### config.mk
export PLATFORM = ihp-sg13g2
export DESIGN_NAME = rgb_fade_seq
export DESIGN_NICKNAME = d
export VERILOG_FILES = /design/src/rtl/rgb_fade_seq_pkg.sv /design/src/rtl/rgb_fade_seq_channel.sv /design/src/rtl/rgb_fade_seq.sv
export SDC_FILE = /design/constraint.sdc
export NUM_CORES = 1
export LEC_CHECK = 0
export ABC_AREA = 1
export BUFFER_PORTS_ARGS = -buffer_cell sg13g2_buf_2
export CAP_MARGIN = 40
export CORE_UTILIZATION = 30
export CTS_BUF_LIST = sg13g2_buf_4 sg13g2_buf_8 sg13g2_buf_16
export DETAILED_ROUTE_END_ITERATION = 7
export PLACE_DENSITY = 0.53
export SYNTH_ARGS = -nofsm -noshare
export SYNTH_HDL_FRONTEND = slang
export SYNTH_HIERARCHICAL = 1
export SYNTH_SLANG_ARGS = --single-unit
### constraint.sdc
create_clock -name clk_i -period 3.95 [get_ports clk_i]
set_input_delay 0.1975 -clock clk_i [delete_from_list [all_inputs] [get_ports clk_i]]
set_output_delay 0.1975 -clock clk_i [all_outputs]
set_load 0.02 [all_outputs]
### src/rtl/rgb_fade_seq_pkg.sv
// Shared definitions for the RGB fade sequencer: FSM states, the colour record and the
// fixed eight-entry palette with its duty-ceiling clamp.
package rgb_fade_seq_pkg;

  localparam int PAL_LEN = 8;

  typedef enum logic [1:0] {
    ST_IDLE = 2'd0,
    ST_FADE = 2'd1,
    ST_HOLD = 2'd2
  } state_e;

  typedef struct packed {
    logic [7:0] r;
    logic [7:0] g;
    logic [7:0] b;
  } rgb_t;

  function automatic rgb_t palette(input logic [2:0] idx);
    rgb_t c;
    case (idx)
      3'd0:    c = {8'd124, 8'd0,   8'd0};
      3'd1:    c = {8'd124, 8'd62,  8'd0};
      3'd2:    c = {8'd0,   8'd124, 8'd0};
      3'd3:    c = {8'd0,   8'd124, 8'd124};
      3'd4:    c = {8'd0,   8'd0,   8'd124};
      3'd5:    c = {8'd124, 8'd0,   8'd124};
      3'd6:    c = {8'd124, 8'd124, 8'd124};
      default: c = {8'd0,   8'd0,   8'd0};
    endcase
    return c;
  endfunction

  function automatic logic [7:0] clampDuty(input logic [7:0] v, input logic [7:0] maxDuty);
    return (v > maxDuty) ? maxDuty : v;
  endfunction

  function automatic rgb_t clampRgb(input rgb_t c, input logic [7:0] maxDuty);
    rgb_t o;
    o.r = clampDuty(c.r, maxDuty);
    o.g = clampDuty(c.g, maxDuty);
    o.b = clampDuty(c.b, maxDuty);
    return o;
  endfunction

endpackage

### src/rtl/rgb_fade_seq_channel.sv
// One colour channel: registered duty that steps toward its target by at most one step
// per update, saturating exactly on the target.
module rgb_fade_seq_channel (
  input  logic       clk_i,
  input  logic       rst_ni,
  input  logic       update_i,
  input  logic [7:0] step_i,
  input  logic [7:0] target_i,
  output logic [7:0] duty_o,
  output logic [7:0] dutyNext_o,
  output logic       atTarget_o
);

  logic [7:0] duty_q;
  logic [7:0] duty_d;
  logic [8:0] diff;
  logic [8:0] delta;
  logic [8:0] sum;

  // Nine-bit arithmetic so a step larger than the remaining distance can never wrap.
  always_comb begin
    diff   = 9'd0;
    delta  = 9'd0;
    sum    = {1'b0, duty_q};
    duty_d = duty_q;
    if (duty_q < target_i) begin
      diff   = {1'b0, target_i} - {1'b0, duty_q};
      delta  = (diff < {1'b0, step_i}) ? diff : {1'b0, step_i};
      sum    = {1'b0, duty_q} + delta;
      duty_d = sum[8] ? 8'hFF : sum[7:0];
    end else if (duty_q > target_i) begin
      diff   = {1'b0, duty_q} - {1'b0, target_i};
      delta  = (diff < {1'b0, step_i}) ? diff : {1'b0, step_i};
      sum    = {1'b0, duty_q} - delta;
      duty_d = sum[8] ? 8'h00 : sum[7:0];
    end
  end

  always_ff @(posedge clk_i or negedge rst_ni) begin
    if (!rst_ni) begin
      duty_q <= 8'd0;
    end else if (update_i) begin
      duty_q <= duty_d;
    end
  end

  assign duty_o     = duty_q;
  assign dutyNext_o = update_i ? duty_d : duty_q;
  assign atTarget_o = (duty_d == target_i);

endmodule

### src/rtl/rgb_fade_seq.sv
// Colour sequencer feeding the RGB PWM timer: fades the three duties toward each palette
// entry in turn, holds the colour for a fixed number of ticks, then moves on.
module rgb_fade_seq
  import rgb_fade_seq_pkg::*;
#(
  parameter int STEP       = 4,
  parameter int HOLD_TICKS = 50,
  parameter int MAX_DUTY   = 124
) (
  input  logic       clk_i,
  input  logic       rst_ni,
  input  logic       tick_i,
  input  logic       en_i,
  output logic [7:0] dutyR_o,
  output logic [7:0] dutyG_o,
  output logic [7:0] dutyB_o,
  output logic [2:0] seqIdx_o,
  output logic       atTarget_o,
  output logic       wrap_o
);

  localparam int STEP_EFF = (STEP <= 0) ? 1 : ((STEP > 255) ? 255 : STEP);
  localparam int HOLD_EFF = (HOLD_TICKS <= 0) ? 1 : HOLD_TICKS;
  localparam int HW       = $clog2(HOLD_EFF + 1);
  localparam int MAX_EFF  = (MAX_DUTY < 0) ? 0 : ((MAX_DUTY > 255) ? 255 : MAX_DUTY);

  localparam logic [7:0]    STEP_V    = 8'(STEP_EFF);
  localparam logic [7:0]    MAX_V     = 8'(MAX_EFF);
  localparam logic [HW-1:0] HOLD_LOAD = HW'(HOLD_EFF);
  localparam logic [HW-1:0] HOLD_ONE  = HW'(1);
  localparam logic [2:0]    LAST_IDX  = 3'(PAL_LEN - 1);

  state_e        state_q, state_d;
  logic [2:0]    seqIdx_q, seqIdx_d;
  logic [HW-1:0] holdCnt_q, holdCnt_d;
  logic          atTarget_q, atTarget_d;
  logic          wrap_q, wrap_d;
  logic          fadeUpd;
  rgb_t          curTgt;
  rgb_t          nextTgt;
  logic [7:0]    nextR, nextG, nextB;
  logic          atR, atG, atB;

  assign curTgt  = clampRgb(palette(seqIdx_q), MAX_V);
  assign nextTgt = clampRgb(palette(seqIdx_d), MAX_V);
  assign fadeUpd = en_i && tick_i && (state_q == ST_FADE);

  rgb_fade_seq_channel uChanR (
    .clk_i      (clk_i),
    .rst_ni     (rst_ni),
    .update_i   (fadeUpd),
    .step_i     (STEP_V),
    .target_i   (curTgt.r),
    .duty_o     (dutyR_o),
    .dutyNext_o (nextR),
    .atTarget_o (atR)
  );

  rgb_fade_seq_channel uChanG (
    .clk_i      (clk_i),
    .rst_ni     (rst_ni),
    .update_i   (fadeUpd),
    .step_i     (STEP_V),
    .target_i   (curTgt.g),
    .duty_o     (dutyG_o),
    .dutyNext_o (nextG),
    .atTarget_o (atG)
  );

  rgb_fade_seq_channel uChanB (
    .clk_i      (clk_i),
    .rst_ni     (rst_ni),
    .update_i   (fadeUpd),
    .step_i     (STEP_V),
    .target_i   (curTgt.b),
    .duty_o     (dutyB_o),
    .dutyNext_o (nextB),
    .atTarget_o (atB)
  );

  // The hold counter only moves on ticks; the entry advances on the tick that finds it at one.
  always_comb begin
    state_d   = state_q;
    seqIdx_d  = seqIdx_q;
    holdCnt_d = holdCnt_q;
    wrap_d    = 1'b0;
    if (en_i) begin
      case (state_q)
        ST_IDLE: state_d = ST_FADE;
        ST_FADE: begin
          if (tick_i && atR && atG && atB) begin
            state_d   = ST_HOLD;
            holdCnt_d = HOLD_LOAD;
          end
        end
        ST_HOLD: begin
          if (tick_i) begin
            if (holdCnt_q == HOLD_ONE) begin
              seqIdx_d = seqIdx_q + 3'd1;
              state_d  = ST_FADE;
              wrap_d   = (seqIdx_q == LAST_IDX);
            end else begin
              holdCnt_d = holdCnt_q - HOLD_ONE;
            end
          end
        end
        default: state_d = ST_IDLE;
      endcase
    end
  end

  // Looks ahead at the duties and entry that will be current after this edge.
  assign atTarget_d = (nextR == nextTgt.r) && (nextG == nextTgt.g) && (nextB == nextTgt.b);

  always_ff @(posedge clk_i or negedge rst_ni) begin
    if (!rst_ni) begin
      state_q    <= ST_IDLE;
      seqIdx_q   <= 3'd0;
      holdCnt_q  <= '0;
      atTarget_q <= 1'b0;
      wrap_q     <= 1'b0;
    end else begin
      state_q   <= state_d;
      seqIdx_q  <= seqIdx_d;
      holdCnt_q <= holdCnt_d;
      wrap_q    <= wrap_d;
      if (en_i) begin
        atTarget_q <= atTarget_d;
      end
    end
  end

  assign seqIdx_o   = seqIdx_q;
  assign atTarget_o = atTarget_q;
  assign wrap_o     = wrap_q;

endmodule
==> results of run 1 <==
==> per-stage QoR <==
stage / cells / utilization / instance area [µm²] / setup TNS (ns) / setup slack (ns)
floorplan: 1374 / - / 13600 / 0 / 0.00649
global placement: 1546 / 0.352 / 14800 / -0.0627 / -0.0455
detailed placement: 1546 / 0.352 / 14800 / -0.226 / -0.0834
CTS: 1564 / 0.358 / 15100 / 0 / 0.00295
global route: 1602 / 0.370 / 15600 / -1.51 / -0.260
finish: 1602 / 0.370 / 15600 / 0 / 0.136
==> cell families after synthesis <==
| group | after synthesis | synth area share |
|---|---|---|
| buffers and inverters | 162 | 0.0927 |
| xor gates and xnor gates | 73 | 0.0827 |
| DFF | 37 | 0.141 |
| and+or+nand+nor | 809 | 0.543 |
| other | 2 | 0.00113 |
| AOI/OAI and AO/OA | 180 | 0.139 |
==> cells in the final DEF, fill, tap and decap left out, drive strengths merged, types with 37 or more instances in the layout <==
cell / n
nor2: 146
inv: 153
tielo: 98
nand2: 445
a21oi: 102
nand2b: 60
o21ai: 68
xnor2: 70
buf: 237
nand3: 116
dfrbpq: 37
==> state kept, by name, indices dropped and copies added, names as in the netlist <==
| name | count |
|---|---|
| uChanR/duty_o | 8 |
| holdCnt_q | 6 |
| uChanG/duty_o | 8 |
| uChanB/duty_o | 8 |
| wrap_o | 1 |
| seqIdx_o | 3 |
| state_q | 2 |
| atTarget_o | 1 |
==> timing repair <==
item,in CTS,in global routing
resized for setup,3,53
setup endpoints to repair,4,8
setup buffers,2,39
pin swaps,3,35
==> per-layer routing <==
| layer | up-vias | share of wire |
|---|---|---|
| Metal3 | 92 | 0.43 |
| Metal5 | - | 0 |
| Metal1 | 4578 | - |
| Metal2 | 3424 | 0.56 |
| Metal4 | 0 | 0.016 |
==> cells in the mapped netlist <==
cell and n:
sg13g2_a21o_1 7, sg13g2_a21oi_1 81, sg13g2_a21oi_2 21, sg13g2_a22oi_1 3, sg13g2_and2_1 5, sg13g2_and3_1 1, sg13g2_buf_1 6, sg13g2_buf_16 3
sg13g2_buf_4 4, sg13g2_buf_8 3, sg13g2_dfrbpq_1 37, sg13g2_inv_1 119, sg13g2_inv_2 17, sg13g2_inv_4 10, sg13g2_nand2_1 308, sg13g2_nand2_2 137
sg13g2_nand2b_1 57, sg13g2_nand2b_2 3, sg13g2_nand3_1 116, sg13g2_nand3b_1 10, sg13g2_nand4_1 2, sg13g2_nor2_1 119, sg13g2_nor2_2 27, sg13g2_nor2b_1 8
sg13g2_nor2b_2 7, sg13g2_nor3_1 4, sg13g2_nor3_2 1, sg13g2_nor4_1 3, sg13g2_o21ai_1 68, sg13g2_or4_1 1, sg13g2_tiehi 1, sg13g2_tielo 1
sg13g2_xnor2_1 70, sg13g2_xor2_1 3
==> layout make-up <==
class | count | area, µm²
Tie cell | 113 | 820
Multi-Input combinational cell | 1062 | 9970
Clock buffer | 9 | 212
Clock inverter | 7 | 38.1
Sequential cell | 37 | 1820
Inverter | 146 | 885
Timing Repair Buffer | 228 | 1830
Fill cell | 2967 | 26600
==> path summary, 6_finish.rpt <==
check,startpoint,end
max in group asynchronous,rst_ni,uChanB/duty_o[0]$_DFF_PN0_
hold / removal,rst_ni,seqIdx_o[0]$_DFF_PN0_
setup / recovery,seqIdx_o[2]$_DFF_PN0_,holdCnt_q[5]$_DFFE_PN0P_
hold reg to reg,atTarget_o$_DFFE_PN0P_,atTarget_o$_DFFE_PN0P_
setup reg to reg,seqIdx_o[2]$_DFF_PN0_,holdCnt_q[5]$_DFFE_PN0P_
min in group clk_i,atTarget_o$_DFFE_PN0P_,atTarget_o$_DFFE_PN0P_
==> reports/results.md, run 1 <==
| Metric | Value |
| --- | --- |
| Area of the core | 0.0421 mm² |
| CP most frequent cell | sg13g2_nand2_2 |
| H-Tree Depth | 3 |
| Number of core rows | 54 |
| Effective utilization at floorplan | 0.304 |
| RePlAce Congestion | 0.452 |
| TritonCTS clock tree | built |
| Routed length per instance | 17.9 µm |
| Proportion of layout cells with a drive suffix above 1 | 0.208 |
| Total global routing track utilization | 0.0646 |
| Worst-Skew Late Latency | 0.17 ns |
| Length of routed Metal4 wiring | 459 µm |
| Synthesized area per cell | 10.1 µm² |
| Worst-case clock skew | 0.00375 ns |
| Metal3 Usage GRT | 0.103 |
| Iter 0 DRT Violations | 332 |
| Number of hold violations in the final report | 0 |
| Highest-utilization routing layer at the global route stage | Metal2 |
| Crit path max-delay cell type | sg13g2_dfrbpq_2 |
| Buffer type at the clock tree root | sg13g2_buf_8 |
| Nature of the critical path endpoint | flop |
| Netlist area before placement | 0.0128 mm² |
| CP top delay family | simple AND/OR/NAND/NOR gates |
| Per-cell via count in the routed design | 5.05 |
| RSZ-0062 raised after global routing | true |
| Layout area overhead | 21.5% |
| Signal arrival time at the worst endpoint | 3.87 ns |
| # clock sinks | 37 |
| Overall overflow remaining after global route | 0 |
| Net count, final | 1601 |
| Synth area leader | sg13g2_nand2_1 |
| Worst max-slew margin expressed relative to the limit | 0.909 |
| Amount of wire on Metal3 after detailed routing | 12300 µm |
| Number of buffers added on ports | 32 |
| Number of diodes | 0 |
| Number of pins exceeding their max-slew limit in the final report | 0 |
| Outcome | finished clean |
| Number of iterations in the first detailed-routing pass | 4 |
| Pin count of the biggest net entering global routing | 9 |
| Final min period | 3.81 ns |
| Worst setup path category | reg -> reg |
| CTS hold repair buffers | 0 |
| HPWL Detailed | 24700 µm |
| Worst-case register-to-register setup slack | 0.14 ns |
| Finish-stage setup viols | 0 |
| Clock buffers created by TritonCTS | 9 |
| Gate count of the mapped netlist | 1263 |
| Overall die area | 0.0584 mm² |
| Achievable Freq | 262 MHz |
| Wl on Metal2 | 15900 µm |
| Routed wire length | 28700 µm |
| Num tapcells | 0 |
| Width of the die | 242 µm |
| Fraction of the yosys area taken by sequential cells | 0.141 |
| Clock buffer depth | 2 |
| Die Height | 242 µm |
| Max stage delay on crit path | 0.21 ns |
| Transition time of the tightest slew-check pin | 0.228 ns |
| Total stage count of the critical path | 42 |
| Fin Hold WS | 0.294 ns |
| Metal2 usage in global routing | 0.161 |
| Detailed-route via count | 8094 |
| IO Pins | 33 |
| Global-route wire length before repair | 45600 µm |
| Number of cell instances on the worst register-to-register path | 42 |
| Synth Warn # | 6 |
| Number of unique standard cell types used by synthesis | 34 |
| Required time at the worst-slack endpoint | 4.01 ns |
| Antenna Violating Nets Remaining | 0 |
| Total of max-cap violations | 0 |
| Critical path fanouts, max | 7 |
| Initial antenna violation count | 0 |
| Clock transition at the registers of the reported paths | 0.03 ns |
| Largest cells by area after synthesis | sg13g2_nand2_1, sg13g2_dfrbpq_1, sg13g2_nand2_2 |
| Share of the synthesized area in the top cell type | 0.174 |
| Count of state elements after synthesis | 37 |
| Final period utilization | 0.965 |
| Startpoint type of the worst setup path | flop |
| Tightest Hold Check Type | in -> async |
| Metal4 usage | 0 |
| Post-route DRC | 0 |
| Buffers plus inverters on the worst setup path | 5 |
| Via count of the first global-routing pass | 7862 |
| Number of max-fanout violations in the final report | 0 |
Power of run 1 is not shown: default switching activity piles up to over one toggle a cycle in this logic, so the estimate is an artifact.
==> run 2, diff against run 1 <==
--- a/config.mk
+++ b/config.mk
@@ -11,7 +11,7 @@
 export CORE_UTILIZATION = 30
 export CTS_BUF_LIST = sg13g2_buf_4 sg13g2_buf_8 sg13g2_buf_16
 export DETAILED_ROUTE_END_ITERATION = 7
-export PLACE_DENSITY = 0.53
+export PLACE_DENSITY = 0.55
 export SYNTH_ARGS = -nofsm -noshare
 export SYNTH_HDL_FRONTEND = slang
 export SYNTH_HIERARCHICAL = 1
==> reports/results.md, run 2 (synthesis results as in run 1) <==
| Metric | Value |
| --- | --- |
| Outcome | finished clean |
| HPWL Detailed | 24800 µm |
| Nature of the critical path endpoint | flop |
| Clock buffers created by TritonCTS | 9 |
| Width of the die | 242 µm |
| Achievable Freq | 264 MHz |
| Total global routing track utilization | 0.0644 |
| Buffers plus inverters on the worst setup path | 4 |
| Number of buffers added on ports | 32 |
| Layout area overhead | 27.4% |
| Die Height | 242 µm |
| Number of max-fanout violations in the final report | 0 |
| Most used cells in the layout excluding fill and tap cells | sg13g2_nand2_1, sg13g2_buf_1, sg13g2_nand2_2 |
| Tightest Hold Check Type | in -> async |
| Overall overflow remaining after global route | 0 |
| CTS hold repair buffers | 0 |
| RePlAce Congestion | 0.453 |
| Worst-case clock skew | 0.00467 ns |
| Worst-case register-to-register setup slack | 0.16 ns |
| Amount of wire on Metal3 after detailed routing | 12500 µm |
| Area of the core | 0.0421 mm² |
| Worst setup path category | reg -> reg |
| Overall die area | 0.0584 mm² |
| # clock sinks | 37 |
| IO Pins | 33 |
| Worst max-slew margin expressed relative to the limit | 0.866 |
| Via count of the first global-routing pass | 7954 |
| FILL cells | 2914 |
| Critical path fanouts, max | 7 |
| Placed insts | 1579 |
| Most frequent standard cell in the layout excluding fill and tap cells | sg13g2_nand2_1 |
| Finish-stage setup viols | 0 |
| Required time at the worst-slack endpoint | 3.99 ns |
| Effective utilization at floorplan | 0.304 |
| Length of routed Metal4 wiring | 635 µm |
| Clock buffer depth | 2 |
| Final min period | 3.79 ns |
| Pin count of the biggest net entering global routing | 9 |
| Number of hold violations in the final report | 0 |
| H-Tree Depth | 3 |
| RSZ-0062 raised after global routing | true |
| Buffer type at the clock tree root | sg13g2_buf_8 |
| Detailed-route via count | 8405 |
| Post-route DRC | 0 |
| Startpoint type of the worst setup path | flop |
| Transition time of the tightest slew-check pin | 0.337 ns |
| Antenna Violating Nets Remaining | 0 |
| Initial antenna violation count | 0 |
| Final non-filler cell total | 1663 |
| Proportion of layout cells with a drive suffix above 1 | 0.244 |
| Per-cell via count in the routed design | 5.05 |
| Wl on Metal2 | 16400 µm |
| Number of iterations in the first detailed-routing pass | 4 |
| Clock transition at the registers of the reported paths | 0.03 ns |
| Worst-Skew Late Latency | 0.17 ns |
| Final period utilization | 0.960 |
| Routed length per instance | 17.8 µm |
| Number of core rows | 54 |
| Number of pins exceeding their max-slew limit in the final report | 0 |
| Number of diodes | 0 |
| Global-route wire length before repair | 45800 µm |
| Max stage delay on crit path | 0.22 ns |
| TritonCTS clock tree | built |
| Routed wire length | 29600 µm |
| Total of max-cap violations | 0 |
| CP top delay family | simple AND/OR/NAND/NOR gates |
| CP most frequent cell | sg13g2_nand2_2 |
| Iter 0 DRT Violations | 373 |
| Crit path max-delay cell type | sg13g2_dfrbpq_2 |
| Num tapcells | 0 |
| Signal arrival time at the worst endpoint | 3.83 ns |
| Net count, final | 1662 |
[run 2: cell count changes in the layout (fill, tap and decap cells not counted), moves of 3 or more]
| cell | delta |
|---|---|
| sg13g2_a21oi_1 | -9 |
| sg13g2_a21oi_2 | +9 |
| sg13g2_buf_1 | +48 |
| sg13g2_buf_2 | +11 |
| sg13g2_buf_8 | +3 |
| sg13g2_nand2_1 | -35 |
| sg13g2_nand2_2 | +35 |
| sg13g2_nand2b_1 | -7 |
| sg13g2_nand2b_2 | +7 |
[run 2: cell type report]
cell class                      instances  area (µm²)  area share
Tie cell                              113         820      0.0502
Inverter                              146         889      0.0544
Sequential cell                        37        1820       0.111
Clock inverter                          7        38.1     0.00233
Clock buffer                            9         212      0.0130
Multi-Input combinational cell       1062       10200       0.626
Timing Repair Buffer                  289        2340       0.143
[run 2: worst reg2reg max path: cells and delay by family, from the launching register on]
family          cells  stage delay, ns
simple gates       27            2.15
buf+inv             4            0.36
flops               1            0.22
compound gates      5            0.62
xor+xnor            3            0.31
[run 2: worst paths after layout]
check                                       start                         end  cells past startpoint
setup / recovery            seqIdx_o[2]$_DFF_PN0_    holdCnt_q[2]$_DFFE_PN0P_                     39
hold / removal                             rst_ni  uChanB/duty_o[3]$_DFF_PN0_                      1
setup reg to reg            seqIdx_o[2]$_DFF_PN0_    holdCnt_q[2]$_DFFE_PN0P_                     39
hold reg to reg            atTarget_o$_DFFE_PN0P_      atTarget_o$_DFFE_PN0P_                      2
max in group asynchronous                  rst_ni    holdCnt_q[5]$_DFFE_PN0P_                      4
min in group clk_i         atTarget_o$_DFFE_PN0P_      atTarget_o$_DFFE_PN0P_                      2
[run 2: routing by layer]
layer / vias up / global-route usage / part of all wire
Metal3: 110 / 0.103 / 0.42
Metal4: 0 / 0.000822 / 0.021
Metal1: 4705 / - / -
Metal2: 3590 / 0.159 / 0.56
Metal5: - / 0 / 0
[run 2: through the flow]
stage | util | setup WS (ns) | cell area, µm² | TNS, ns | hold WS [ns]
2_1_floorplan | - | 0.00649 | 13600 | 0 | 0.285
4_1_cts | 0.365 | 0.00972 | 15400 | 0 | 0.244
3_5_place_dp | 0.357 | -0.125 | 15100 | -0.357 | 0.285
6_report | 0.388 | 0.158 | 16300 | 0 | 0.251
3_3_place_gp | 0.357 | -0.0268 | 15100 | -0.0282 | 0.289
5_1_grt | 0.388 | -0.225 | 16300 | -1.05 | 0.234
[run 2: timing repair]
action                                  in CTS  in global routing
pin swaps                                    4                 83
cloned                                       0                  0
gates resized for setup                      8                118
setup buffers                                5                 75
endpoints found under the setup margin       6                  9
Power of run 2 is left out for the same reason.
==> run 3, diff against run 2 <==
--- a/config.mk
+++ b/config.mk
@@ -8,10 +8,12 @@
 export ABC_AREA = 1
 export BUFFER_PORTS_ARGS = -buffer_cell sg13g2_buf_2
 export CAP_MARGIN = 40
+export CELL_PAD_IN_SITES_DETAIL_PLACEMENT = 0
+export CELL_PAD_IN_SITES_GLOBAL_PLACEMENT = 2
 export CORE_UTILIZATION = 30
 export CTS_BUF_LIST = sg13g2_buf_4 sg13g2_buf_8 sg13g2_buf_16
 export DETAILED_ROUTE_END_ITERATION = 7
-export PLACE_DENSITY = 0.55
+export PLACE_DENSITY = 0.81
 export SYNTH_ARGS = -nofsm -noshare
 export SYNTH_HDL_FRONTEND = slang
 export SYNTH_HIERARCHICAL = 1
==> reports/results.md, run 3 (synthesis results as in run 1) <==
| Metric | Value |
| --- | --- |
| Worst-Skew Late Latency | 0.17 ns |
| HPWL Detailed | 25900 µm |
| Global-route wire length before repair | 48000 µm |
| Outcome | finished clean |
| Final cell utilization of the core | 0.381 |
| Clock buffer depth | 2 |
| Via count of the first global-routing pass | 8187 |
| Amount of wire on Metal3 after detailed routing | 13600 µm |
| Total of max-cap violations | 0 |
| Number of diodes | 0 |
| Top layer reached by signal wires | Metal4 |
| Pin count of the biggest net entering global routing | 9 |
| Die Height | 242 µm |
| Number of max-fanout violations in the final report | 0 |
| Effective utilization at floorplan | 0.304 |
| TritonCTS clock tree | built |
| RSZ-0062 raised after global routing | true |
| Antenna Violating Nets Remaining | 0 |
| Final period utilization | 0.962 |
| # clock sinks | 37 |
| Crit path max-delay cell type | sg13g2_dfrbpq_2 |
| Signal arrival time at the worst endpoint | 3.85 ns |
| Num tapcells | 0 |
| Required time at the worst-slack endpoint | 4.00 ns |
| Worst-case clock skew | 0.00537 ns |
| Number of core rows | 54 |
| Length of routed Metal4 wiring | 622 µm |
| Number of buffers added on ports | 32 |
| Placed insts | 1554 |
| Overall overflow remaining after global route | 0 |
| Buffer type at the clock tree root | sg13g2_buf_8 |
| Overall die area | 0.0584 mm² |
| Proportion of layout cells with a drive suffix above 1 | 0.215 |
| Final non-filler cell total | 1653 |
| RePlAce Congestion | 0.477 |
| Initial antenna violation count | 0 |
| Finish-stage setup viols | 0 |
| Final instance area | 0.0161 mm² |
| Most used cells in the layout excluding fill and tap cells | sg13g2_nand2_1, sg13g2_buf_1, sg13g2_nand2_2 |
| Transition time of the tightest slew-check pin | 0.327 ns |
| IO Pins | 33 |
| Most frequent standard cell in the layout excluding fill and tap cells | sg13g2_nand2_1 |
| Nature of the critical path endpoint | flop |
| CP most frequent cell | sg13g2_nand2_1 |
| Per-cell via count in the routed design | 5.04 |
| Number of hold violations in the final report | 0 |
| Layout area overhead | 25.3% |
| Max stage delay on crit path | 0.21 ns |
| Width of the die | 242 µm |
| Worst setup path category | reg -> reg |
| Achievable Freq | 263 MHz |
| Area of the core | 0.0421 mm² |
| Placed Area | 0.0149 mm² |
| Number of iterations in the first detailed-routing pass | 4 |
| Clock transition at the registers of the reported paths | 0.03 ns |
| Routed wire length | 30700 µm |
| Total global routing track utilization | 0.0684 |
| Clock buffers created by TritonCTS | 9 |
| Post-route DRC | 0 |
| H-Tree Depth | 3 |
| Number of cell instances on the worst register-to-register path | 39 |
| Routed length per instance | 18.6 µm |
| Tightest Hold Check Type | in -> async |
| Wl on Metal2 | 16500 µm |
| Net count, final | 1652 |
| Detailed-route via count | 8328 |
| Final min period | 3.80 ns |
| Number of pins exceeding their max-slew limit in the final report | 0 |
| Iter 0 DRT Violations | 287 |
| Critical path fanouts, max | 8 |
| Startpoint type of the worst setup path | flop |
| Fin Hold WS | 0.279 ns |
| Worst max-slew margin expressed relative to the limit | 0.869 |
[run 3: stage by stage]
step                setup TNS (ns)  setup WS, ns
floorplan                        0       0.00649
global placement            -0.143       -0.0595
detailed placement          -0.361        -0.128
CTS                              0        0.0144
global route                 -1.20        -0.224
finish                           0         0.150
[run 3: critical path, delay by kind of cell (launching register included)]
family	cells	cell delay, ns
xor+xnor	3	0.42
simple gates	25	1.98
buf+inv	6	0.57
flops	1	0.21
compound gates	5	0.49
[run 3: repair_timing]
item,in CTS,in global routing
endpoints found under the setup margin,5,9
hold buffers,0,0
setup buffers,11,73
pin swaps,9,70
resized for setup,6,79
[run 3: final cells by class]
| class | instances | area (µm²) |
|---|---|---|
| multi-input cells | 1062 | 10000 |
| tie cells | 113 | 820 |
| flip-flops and latches | 37 | 1820 |
| clock inverters | 7 | 38.1 |
| repair buffers | 279 | 2240 |
| clock buffers | 9 | 212 |
| inverters | 146 | 891 |
| fillers | 2966 | 26100 |
[run 3: path summary, 6_finish.rpt]
kind,slack (ns),endpoint,startpoint
worst min-delay path,0.28,uChanG/duty_o[4]$_DFF_PN0_,rst_ni
worst max-delay path,0.15,holdCnt_q[3]$_DFFE_PN0P_,seqIdx_o[1]$_DFF_PN0_
min in group clk_i,0.30,atTarget_o$_DFFE_PN0P_,en_i
worst max register to register,0.15,holdCnt_q[3]$_DFFE_PN0P_,seqIdx_o[1]$_DFF_PN0_
max in group asynchronous,2.98,uChanB/duty_o[0]$_DFF_PN0_,rst_ni
worst min register to register,0.31,holdCnt_q[3]$_DFFE_PN0P_,holdCnt_q[3]$_DFFE_PN0P_
[run 3: per-layer routing]
layer,up-vias,track usage
Metal1,4678,-
Metal2,3554,0.162
Metal3,96,0.115
Metal4,0,0
Metal5,-,0
Power of run 3 is left out for the same reason.
